File: src/rtl/seg_scan_driver.sv
// rtl/seg_scan_driver.sv - four-digit seven-segment scan driver with frame-aligned double buffering
module seg_scan_driver #(
  parameter bit BLANK_LZ = 1'b1
) (
  input  logic        clk,
  input  logic        rst,
  input  logic [3:0]  digit_en,
  input  logic        wr_en,
  input  logic [15:0] wr_data,
  input  logic [3:0]  wr_dp,
  output logic        busy,
  output logic [3:0]  an,
  output logic [6:0]  seg,
  output logic        dp,
  output logic        err
);

  logic [3:0]  prev_en;
  logic [15:0] pend_data, act_data, disp_data;
  logic [3:0]  pend_dp, act_dp, disp_dp;
  logic        boundary, commit, one_hot, legal, blank;
  logic [1:0]  idx;
  logic [3:0]  nib;
  logic [6:0]  seg_next;

  function automatic logic [6:0] hex7(input logic [3:0] v);
    case (v)
      4'h0: hex7 = 7'b1000000;
      4'h1: hex7 = 7'b1111001;
      4'h2: hex7 = 7'b0100100;
      4'h3: hex7 = 7'b0110000;
      4'h4: hex7 = 7'b0011001;
      4'h5: hex7 = 7'b0010010;
      4'h6: hex7 = 7'b0000010;
      4'h7: hex7 = 7'b1111000;
      4'h8: hex7 = 7'b0000000;
      4'h9: hex7 = 7'b0010000;
      4'hA: hex7 = 7'b0001000;
      4'hB: hex7 = 7'b0000011;
      4'hC: hex7 = 7'b1000110;
      4'hD: hex7 = 7'b0100001;
      4'hE: hex7 = 7'b0000110;
      default: hex7 = 7'b0001110;
    endcase
  endfunction

  // Decode from the value being committed so the whole new frame shows it.
  always_comb begin
    boundary  = (digit_en == 4'b1110) && (prev_en == 4'b0111);
    commit    = boundary && busy;
    disp_data = commit ? pend_data : act_data;
    disp_dp   = commit ? pend_dp : act_dp;
    one_hot   = 1'b1;
    idx       = 2'd0;
    case (digit_en)
      4'b1110: idx = 2'd0;
      4'b1101: idx = 2'd1;
      4'b1011: idx = 2'd2;
      4'b0111: idx = 2'd3;
      default: one_hot = 1'b0;
    endcase
    legal = one_hot || (digit_en == 4'b1111);
    nib   = disp_data[{idx, 2'b00} +: 4];
    case (idx)
      2'd3:    blank = (disp_data[15:12] == 4'h0);
      2'd2:    blank = (disp_data[15:8] == 8'h00);
      2'd1:    blank = (disp_data[15:4] == 12'h000);
      default: blank = 1'b0;
    endcase
    blank    = blank && BLANK_LZ;
    seg_next = blank ? 7'h7F : hex7(nib);
  end

  always_ff @(posedge clk or posedge rst) begin
    if (rst) begin
      prev_en   <= 4'b1111;
      pend_data <= '0;
      pend_dp   <= '0;
      act_data  <= '0;
      act_dp    <= '0;
      busy      <= 1'b0;
      err       <= 1'b0;
      an        <= 4'b1111;
      seg       <= 7'h7F;
      dp        <= 1'b1;
    end else begin
      prev_en <= digit_en;
      if (!legal) err <= 1'b1;
      if (commit) begin
        act_data <= pend_data;
        act_dp   <= pend_dp;
        busy     <= 1'b0;
      end else if (wr_en && !busy) begin
        pend_data <= wr_data;
        pend_dp   <= wr_dp;
        busy      <= 1'b1;
      end
      if (one_hot) begin
        an  <= digit_en;
        seg <= seg_next;
        dp  <= ~disp_dp[idx];
      end else begin
        an  <= 4'b1111;
        seg <= 7'h7F;
        dp  <= 1'b1;
      end
    end
  end

endmodule

File: config.mk
export PLATFORM = asap7
export DESIGN_NAME = seg_scan_driver
export DESIGN_NICKNAME = d
export VERILOG_FILES = /design/src/rtl/seg_scan_driver.sv
export SDC_FILE = /design/constraint.sdc
export NUM_CORES = 1
export LEC_CHECK = 0
export BUFFER_PORTS_ARGS = -buffer_cell BUFx2_ASAP7_75t_R
export CAP_MARGIN = 10
export CORE_MARGIN = 1.5
export CORE_UTILIZATION = 43
export CORNER = WC
export DETAILED_ROUTE_END_ITERATION = 10
export SLEW_MARGIN = 20
export SYNTH_ARGS = -nofsm -noshare
export SYNTH_HDL_FRONTEND = slang
export SYNTH_SLANG_ARGS = --single-unit
File: constraint.sdc
# times in ps, capacitances in fF
create_clock -name clk -period 873 [get_ports clk]
set_clock_uncertainty 10 [all_clocks]
set_input_delay 87.3 -clock clk [delete_from_list [all_inputs] [get_ports clk]]
set_output_delay 87.3 -clock clk [all_outputs]
set_load 2 [all_outputs]
==> results of run 1 <==
cell usage after synthesis (all sizes together) (4+ instances only):
master | instances | area (µm²)
OR3 | 9 | 0.787
BUF | 19 | 1.57
AO31 | 4 | 0.933
INV | 33 | 1.44
AO221 | 10 | 1.46
AOI21 | 13 | 1.52
AND4 | 6 | 0.612
NOR2 | 4 | 0.350
AO21 | 7 | 0.612
NAND2 | 36 | 3.21
AND3 | 25 | 2.19
DFFASRHQN | 58 | 22.0
OA21 | 31 | 3.16
OA31 | 4 | 0.875
OA211 | 7 | 0.816
AOI211 | 5 | 0.875
AND2 | 11 | 1.08
worst paths after layout:
check                                startpoint                        to  slack (ps)  cells after the start
setup / recovery           prev_en[1]$_DFF_PP1_          seg[0]$_DFF_PP1_         250                      7
hold / removal                              rst           err$_DFFE_PP0N_           6                      2
setup reg to reg           prev_en[1]$_DFF_PP1_          seg[0]$_DFF_PP1_         250                      7
hold reg to reg                 err$_DFFE_PP0N_           err$_DFFE_PP0N_          70                      1
max in group asynchronous                   rst              dp$_DFF_PP1_         659                      4
min in group clk                     wr_data[6]  pend_data[6]$_DFFE_PP0P_          10                      2
through the flow:
stage               hold WS, ps   util
CTS                        5.27  0.513
global route             0.0112  0.520
floorplan                  58.4      -
global placement           71.4  0.498
detailed placement         71.4  0.498
finish                     5.77  0.520
what timing repair did:
item / 4_1_cts / 5_1_grt
endpoints found under the hold margin: 4 / 4
hold buffers: 4 / 4
setup buffers: 0 / 0
where the power goes:
group / internal (µW) / total, µW / switching [µW]
Combinational: 17.0 / 33.2 / 15.9
Clock: 19.8 / 41.0 / 21.1
Sequential: 61.9 / 66.7 / 4.64
state kept, by name, indices dropped and copies added (netlist names):
register   flops
pend_dp        4
dp             1
an             4
busy           1
pend_data     16
seg            7
act_data      16
err            1
act_dp         4
prev_en        4
routing by layer:
layer	wire, µm	vias up	GRT usage
M7	0	-	0
M3	402	165	0.110
M4	64	31	0.0189
M1	-	1231	-
M2	361	1776	0.142
M5	33	0	0.0255
M6	0	0	0
logic make-up after synthesis:
family / Yosys count
and+or+nand+nor: 101
xor gates and xnor gates: 2
buffers and inverters: 52
other: 1
DFF: 58
AOI/OAI and AO/OA: 91
adders and majority gates: 2
cell type report:
type	count	area, µm²	share of cell area
multi-input combinational	196	21.8	0.392
clock buffer	13	1.31	0.0236
sequential	58	22.0	0.395
inverter	33	1.47	0.0265
tie	58	2.54	0.0456
tap	76	2.22	0.0399
timing repair buffer	54	4.21	0.0758
clock inverter	1	0.0875	0.00157
==> flow_summary.toml, run 1 <==
[detailed_routing]
drc = 0
ant_nets = 0
post_drt_wl_per_cell_um = 1.76
vias = 3203
routed_wl_um = 862
vias_per_cell = 6.55
first_pass_iters = 4
drtIter0Drc = 61

[hold_path]
hold_class = "input pin to async pin"

[logic_synthesis]
synthAdderAreaFrac = 0.00561
synthArstFlopShare = 1.00
synthXorXnorAreaFrac = 0.00685
ys_seq_area_frac = 0.470
synth_area_um2 = 46.8
synth_comb_area_leader = "compound AO/OA/AOI/OAI gates"
ys_ff_latch = 58
synth-simple-area-share = 0.203
synth_compound_area_frac = 0.249
ys_types = 37
syn_inst = 307
synth_area_per_cell_um2 = 0.152
yosysWarnings = 1
synth_ff_type = "DFFASRHQNx1"

[cts]
clkLatencyLatePin_ps = 93
cts.sinks = 58
h-tree-depth = 3
clk_pin_slew_worst_paths_ps = 45
clk_path_buf_depth = 2
numCtsBuffers = 9
root_buffer = "BUFx2"
cts_tree = "built"
cts_resized = 0

[power_and_ir_drop]
power.total_uw = 141
leakagePower_uw = 0.521
power.density_nw_per_um2 = 2530
ir_drop_mv = 0.961

[timing]
timing.fmax_mhz = 1610
worst_slew_pin_slew_ps = 195
max_slew_margin = 0.389
setup_tns_ps = 0
slew_viol_final = 0
setup_ws_ps = 250
hold_viol = 0
fin_crit_sh = 0.714
rsz0062_at_grt = "false"
setup_viol = 0
post-route-min-period_ps = 623

[final_layout]
area_growth_pct = 18.7
antenna_cells = 0
fin_nets = 437
instances_no_fill = 489
final_cell_mix = "BUFx2 (61), DFFASRHQNx1 (58), TIEHIx1 (58), NAND2x1 (35), INVx1 (32)"
fillers = 592
finalInstanceArea_um2 = 55.6
final_common_cell = "BUFx2"
layout-drive-gt1-share = 0.334

[placed_design]
pre_cts_ws_ps = 224
dpl_cell_area_um2 = 53.2
gp_congestion = 0.562
portBuffers = 40
placedCellCount = 465
dp_hpwl_um = 632

[die]
initial_core_util = 0.438
design.core.area_um2 = 107
io_pins = 41
die_area_um2 = 180
dieHeight_um = 13.4
num_rows = 38
die_w_um = 13.4

[worst_setup_path]
critPathKind = "register to register"
crit_path_cell_trace = "OR2x2 -> OR5x1 -> OR3x1 -> AO32x1 -> OA211x2 -> OA21x2 -> OR4x1"
slowest_delay_ps = 130
cp.buffers_inverters = 0
cp.arrival_ps = 697
crit_slowest_cell = "OR5x1"
critPathTopFamily = "simple AND/OR/NAND/NOR gates"
cp_max_fo = 14
cp-start-kind = "register"
end_kind = "register"
crit_required_ps = 947

[grt]
grt_pass1_wl_um = 1420
first_global_vias = 2860
grtUsageTotal = 0.0601
overflow = 0
grt_max_degree = 41

[flow_run]
cap_violations = 0

[outcome]
outcome = "completed"
(Power assumes the default switching activity.)
==> run 2: changes to the inputs <==
--- a/config.mk
+++ b/config.mk
@@ -5,12 +5,14 @@
 export SDC_FILE = /design/constraint.sdc
 export NUM_CORES = 1
 export LEC_CHECK = 0
+export ABC_AREA = 1
 export BUFFER_PORTS_ARGS = -buffer_cell BUFx2_ASAP7_75t_R
 export CAP_MARGIN = 10
 export CORE_MARGIN = 1.5
 export CORE_UTILIZATION = 43
 export CORNER = WC
 export DETAILED_ROUTE_END_ITERATION = 10
+export PLACE_DENSITY = 0.65
 export SLEW_MARGIN = 20
 export SYNTH_ARGS = -nofsm -noshare
 export SYNTH_HDL_FRONTEND = slang
==> constraint.sdc (replaced) <==
# times in ps, capacitances in fF
create_clock -name clk -period 520 [get_ports clk]
set_clock_uncertainty 10 [all_clocks]
set_input_delay 52 -clock clk [delete_from_list [all_inputs] [get_ports clk]]
set_output_delay 52 -clock clk [all_outputs]
set_load 2 [all_outputs]
==> run 2 against run 1 <==
The flow now finishes with violations (negative setup slack). Synthesized cell count up 23%. Clock power up 98%. Count of clock-buffer cells in the layout down 2. Critical path type unchanged. Largest cell class is now multi-input combinational cells. Largest power group unchanged.
==> flow_summary.toml, run 2 <==
[die]
initial_core_util = 0.445
die_area_um2 = 200
design.core.area_um2 = 120
num_rows = 40
io_pins = 41
dieHeight_um = 14.2
die_w_um = 14.2

[power_and_ir_drop]
p_comb_frac = 0.339
power.density_nw_per_um2 = 4990
seqPwrFrac = 0.422
ir_drop_mv = 2.53
leakagePower_uw = 0.696
switching_share = 0.359
p_int_uw = 217
p_switching_uw = 122
clkPwrFrac = 0.239

[grt]
grt_pass1_wl_um = 1670
grt_max_degree = 44
grtUsageTotal = 0.0650
overflow = 0
first_global_vias = 3468

[logic_synthesis]
yosys.area.top_type = "DFFASRHQNx1"
synthArstFlopShare = 1.00
ys_types = 28
ys_ff_latch = 58
yosysWarnings = 1
synth_most_common_cell = "INVx1"
synth_ff_type = "DFFASRHQNx1"
synth_area_per_cell_um2 = 0.141
syn_inst = 379
yosysTopAreaCellShare = 0.411
yosys-top-cells-count = "INVx1 (62), DFFASRHQNx1 (58), OAI21x1 (48)"
ys_seq_area_frac = 0.411
synth_area_leaders = "DFFASRHQNx1 (41%), OAI21x1 (10%), AOI21x1 (6.3%)"
synth_area_um2 = 53.5

[worst_setup_path]
crit_required_ps = 571
cp.arrival_ps = 580
cp_max_fo = 7
crit_slowest_cell = "DFFASRHQNx1"
critPathTopFamily = "simple AND/OR/NAND/NOR gates"
r2r_end = "seg[3]$_DFF_PP1_"
regToRegSetupSlack_ps = -9
ff2ff_path_depth = 14
crit_top_cell = "NAND2x2"
end_kind = "register"
slowest_delay_ps = 115
cp-start-kind = "register"
crit_path_end = "seg[3]$_DFF_PP1_"
critPathLaunch = "busy$_DFFE_PP0P_"
crit_cells = 14
cp.buffers_inverters = 4
r2r-start = "busy$_DFFE_PP0P_"
crit_path_cell_trace = "INVx6 -> NAND2x2 -> INVx2 -> NAND2x2 -> BUFx6f -> OAI21x1 -> AOI21x1 -> OAI21x1 -> NAND2x2 -> BUFx6f -> NAND3x1 -> NAND2x1 -> AOI21x1 -> NAND2x2"
critPathKind = "register to register"

[timing]
max_slew_margin = 0.292
hold_viol = 0
post-route-min-period_ps = 529
worst_slew_pin_slew_ps = 227
fin_crit_sh = 1.02
rsz0062_at_grt = "true"
setup_tns_ps = -31.3
setup_viol = 6
slew_viol_final = 0
setup_ws_ps = -8.94
timing.fmax_mhz = 1890

[cts]
clk_pin_slew_worst_paths_ps = 35
clkLatencyLatePin_ps = 91
cts_tree = "built"
root_buffer = "BUFx4"
h-tree-depth = 3
numCtsBuffers = 9
clk_path_buf_depth = 2
cts.sinks = 58

[final_layout]
area_growth_pct = 27.0
fillers = 666
final_cell_mix = "BUFx2 (101), INVx1 (61), DFFASRHQNx1 (58), TIEHIx1 (58), OAI21x1 (48)"
reg_top3 = "act_data (16), pend_data (16), seg (7)"
instances_no_fill = 639
final_common_cell = "BUFx2"
seqCellArea_um2 = 22.0
antenna_cells = 0
fin_util = 0.566
fin_nets = 581
layout-drive-gt1-share = 0.327
multi_input_area_um2 = 26.2

[placed_design]
gp_congestion = 0.566
portBuffers = 40
placedCellCount = 587
dp_hpwl_um = 788

[detailed_routing]
wl_m4_um = 72
drtIter0Drc = 100
first_pass_iters = 3
wl_m3_um = 476
vias_per_cell = 5.72
ant_nets = 0
routed_wl_um = 984
drt-m2-wl_um = 400
post_drt_wl_per_cell_um = 1.54
drc = 0
vias = 3653

[outcome]
violations = "negative setup slack"
outcome = "finished with violations"

[hold_path]
hold_class = "input pin to register"

[flow_run]
cap_violations = 0
## run 2: repair_timing
item | in CTS | in global routing
setup endpoints to repair | 7 | 7
gates resized for setup | 6 | 0
setup buffers | 3 | 1
hold endpoints to repair | 24 | 2
gates cloned | 2 | 0
hold buffers | 28 | 2
pin swaps | 6 | 6
## run 2: worst register-to-register path, stage by stage (launching register included)
cell and delay (ps):
DFFASRHQNx1 115, INVx6 21, NAND2x2 24, INVx2 18
NAND2x2 36, BUFx6f 44, OAI21x1 24, AOI21x1 24
OAI21x1 26, NAND2x2 42, BUFx6f 36, NAND3x1 15
NAND2x1 21, AOI21x1 23, NAND2x2 20
## run 2: stage by stage
stage	worst slack (ps)	hold slack, ps	total power [µW]	cell area, µm²
detailed placement	-13.0	56.0	257	63.4
global route	-32.9	1.03	353	67.9
CTS	-11.2	2.04	341	67.7
floorplan	1.47	23.1	236	56.0
finish	-8.94	3.45	339	67.9
global placement	-5.54	56.6	256	63.4
## run 2: kinds of logic (layout without fill, tap and decap cells)
| group | after synthesis | in the layout | synth area share |
|---|---|---|---|
| other cells | 1 | 58 | 0.000818 |
| buf+inv | 87 | 210 | 0.0987 |
| flops | 58 | 58 | 0.411 |
| compound gates | 114 | 114 | 0.230 |
| simple gates | 119 | 119 | 0.259 |
## run 2: worst min-delay path by stage
stage,startpoint,to,cells past startpoint
2_1_floorplan,digit_en[0],prev_en[0]$_DFF_PP1_,0
3_3_place_gp,digit_en[3],prev_en[3]$_DFF_PP1_,1
3_5_place_dp,digit_en[3],prev_en[3]$_DFF_PP1_,1
4_1_cts,wr_dp[3],pend_dp[3]$_DFFE_PP0P_,3
5_1_grt,wr_dp[2],pend_dp[2]$_DFFE_PP0P_,3
6_report,wr_dp[2],pend_dp[2]$_DFFE_PP0P_,3
## run 2: routing by layer
| layer | vias up | share of wire | GRT usage |
|---|---|---|---|
| M1 | 1511 | - | - |
| M2 | 1972 | 0.41 | 0.153 |
| M3 | 143 | 0.48 | 0.126 |
| M4 | 27 | 0.073 | 0.0150 |
| M5 | 0 | 0.035 | 0.0249 |
| M6 | 0 | 0 | 0 |
| M7 | - | 0 | 0 |
## run 2: area by class of cell
class                   instances  share of cell area
clock buffers                  11              0.0195
clock inverters                 5             0.00622
inverters                      70              0.0494
multi-input cells             233               0.386
flip-flops and latches         58               0.324
well taps                      80              0.0343
tie cells                      58              0.0373
repair buffers                124               0.144
## run 2: power groups by stage
stage | registers (µW) | logic [µW] | clock network [µW]
after floorplan | 144 | 92.2 | 0
after global placement | 145 | 110 | 0
after detailed placement | 146 | 111 | 0
after CTS | 143 | 115 | 82.7
after global routing | 145 | 122 | 86.1
final | 143 | 115 | 81.2
==> run 3: changes to the inputs <==
--- a/config.mk
+++ b/config.mk
@@ -9,10 +9,12 @@
 export BUFFER_PORTS_ARGS = -buffer_cell BUFx2_ASAP7_75t_R
 export CAP_MARGIN = 10
 export CORE_MARGIN = 1.5
-export CORE_UTILIZATION = 43
+export CORE_UTILIZATION = 45
 export CORNER = WC
 export DETAILED_ROUTE_END_ITERATION = 10
-export PLACE_DENSITY = 0.65
+export PLACE_DENSITY = 0.68
+export RECOVER_POWER = 25
+export SKIP_LAST_GASP = 1
 export SLEW_MARGIN = 20
 export SYNTH_ARGS = -nofsm -noshare
 export SYNTH_HDL_FRONTEND = slang
==> run 3 against run 2 <==
Global-route usage rose by 0.17 points. Largest power group unchanged. Via count increased by 4.5%. Hold slack better by 3.8 ps. Total power rose by 0.57%. Flip-flop and latch count unchanged. Wire length is 2.8% higher. The flow finishes with violations (max-slew violations, negative setup slack). Fmax rose by 0.75%. Register-to-register slack gained 4 ps. First-iteration DRC count fell by 61%.
==> flow_summary.toml, run 3 (synthesized netlist as in run 2, its figures left out) <==
[final_layout]
antenna_cells = 0
layout-drive-gt1-share = 0.333
final_cell_mix = "BUFx2 (114), INVx1 (62), DFFASRHQNx1 (58), TIEHIx1 (58), OAI21x1 (48)"
area_growth_pct = 27.8
finalInstanceArea_um2 = 68.4
reg_top3 = "act_data (16), pend_data (16), seg (7)"
final_common_cell = "BUFx2"
fin_nets = 588
fillers = 590

[timing]
fin_crit_sh = 1.01
setup_tns_ps = -15.2
rsz0062_at_grt = "true"
worst_slew_pin_slew_ps = 626
max_slew_margin = -0.956
setup_ws_ps = -4.99
timing.fmax_mhz = 1900
post-route-min-period_ps = 525
hold_viol = 0
slew_viol_final = 42
setup_viol = 4

[cts]
cts.sinks = 58
clk_path_buf_depth = 2
h-tree-depth = 3
numCtsBuffers = 9
root_buffer = "BUFx4"
cts_tree = "built"
clk_pin_slew_worst_paths_ps = 29
clkLatencyLatePin_ps = 90

[worst_setup_path]
end_kind = "register"
crit_path_cell_trace = "INVx6 -> NAND2x2 -> INVx2 -> NAND2x2 -> BUFx6f -> OAI21x1 -> AOI21x1 -> INVx1 -> AOI21x1 -> NOR2x1 -> BUFx2 -> NAND3x1 -> AOI21x1 -> OAI21x1"
cp.arrival_ps = 572
cp_max_fo = 11
crit_slowest_cell = "DFFASRHQNx1"
cp-start-kind = "register"
slowest_delay_ps = 114
crit_required_ps = 567
crit_top_cell = "AOI21x1"
critPathKind = "register to register"

[flow_run]
cap_violations = 0

[placed_design]
dp_hpwl_um = 822
portBuffers = 40
gp_congestion = 0.563
dpl_cell_area_um2 = 64.0
pre_cts_ws_ps = -4.42

[grt]
grt_pass1_wl_um = 1690
grtUsageTotal = 0.0667
grt_max_degree = 42
overflow = 0
first_global_vias = 3568

[detailed_routing]
routed_wl_um = 1010
drtIter0Drc = 39
vias = 3819
first_pass_iters = 2
post_drt_wl_per_cell_um = 1.57
vias_per_cell = 5.94
ant_nets = 0
drc = 0

[outcome]
outcome = "finished with violations"
violations = "max-slew violations, negative setup slack"

[power_and_ir_drop]
clkPwrFrac = 0.238
power.density_nw_per_um2 = 4990
p_switching_uw = 118
seqPwrFrac = 0.420
ir_drop_mv = 2.20
leakagePower_uw = 0.708
p_comb_frac = 0.341
switching_share = 0.347
p_int_uw = 222

[die]
initial_core_util = 0.468
die_w_um = 13.9
dieHeight_um = 13.9
io_pins = 41
die_area_um2 = 193
design.core.area_um2 = 114
num_rows = 39

[hold_path]
hold_class = "input pin to register"
run 3: worst max-delay path: cells and delay by family, from the launching register on:
kind / cells / cell delay [ps]
buffers and inverters: 5 / 144
and+or+nand+nor: 4 / 103
AOI/OAI and AO/OA: 5 / 115
DFF: 1 / 114
run 3: layer usage:
| metal | global-route usage | share of wire | wire (µm) |
|---|---|---|---|
| M3 | 0.133 | 0.50 | 505 |
| M2 | 0.153 | 0.40 | 401 |
| M5 | 0.0244 | 0.030 | 30 |
| M7 | 0 | 0 | 0 |
| M6 | 0 | 0 | 0 |
| M4 | 0.0159 | 0.074 | 75 |
run 3: final cells by class:
class	count	area [µm²]	area share
Clock inverter	1	0.0729	0.00107
Inverter	70	3.32	0.0486
Timing Repair Buffer	131	10.3	0.151
Tap cell	78	2.27	0.0333
Clock buffer	14	1.65	0.0241
Tie cell	58	2.54	0.0371
Sequential cell	58	22.0	0.322
Multi-Input combinational cell	233	26.2	0.383
run 3: what timing repair did:
action	4_1_cts	5_1_grt
hold endpoints to repair	24	0
gates cloned	0	1
setup buffers	5	3
hold buffers	26	0
resized for setup	4	0
pin swaps	2	3
endpoints found under the setup margin	4	7
run 3: power by group through the flow:
stage | registers, µW | clock network [µW] | logic (µW)
2_1_floorplan | 144 | 0 | 92.2
3_3_place_gp | 145 | 0 | 112
3_5_place_dp | 146 | 0 | 113
4_1_cts | 143 | 82.5 | 116
5_1_grt | 145 | 85.8 | 124
6_report | 143 | 81.3 | 116
run 3: per-stage QoR:
step	cells	util	power (µW)	hold slack, ps
5_1_grt	643	0.598	354	1.00
6_report	643	0.598	341	7.20
3_3_place_gp	593	0.560	257	58.2
2_1_floorplan	436	-	236	23.1
4_1_cts	639	0.596	342	4.75
3_5_place_dp	593	0.560	259	58.2
run 3: worst paths after layout:
| path | endpoint | startpoint | slack (ps) | depth (start not counted) |
|---|---|---|---|---|
| worst min register to register | act_dp[1]$_DFF_PP0_ | pend_dp[1]$_DFFE_PP0P_ | 80 | 1 |
| worst min-delay path | pend_dp[2]$_DFFE_PP0P_ | wr_dp[2] | 7 | 3 |
| max in group asynchronous | busy$_DFFE_PP0P_ | rst | 105 | 3 |
| worst max register to register | seg[1]$_DFF_PP1_ | busy$_DFFE_PP0P_ | -5 | 14 |
| min in group asynchronous | err$_DFFE_PP0N_ | rst | 122 | 2 |
| worst max-delay path | seg[1]$_DFF_PP1_ | busy$_DFFE_PP0P_ | -5 | 14 |
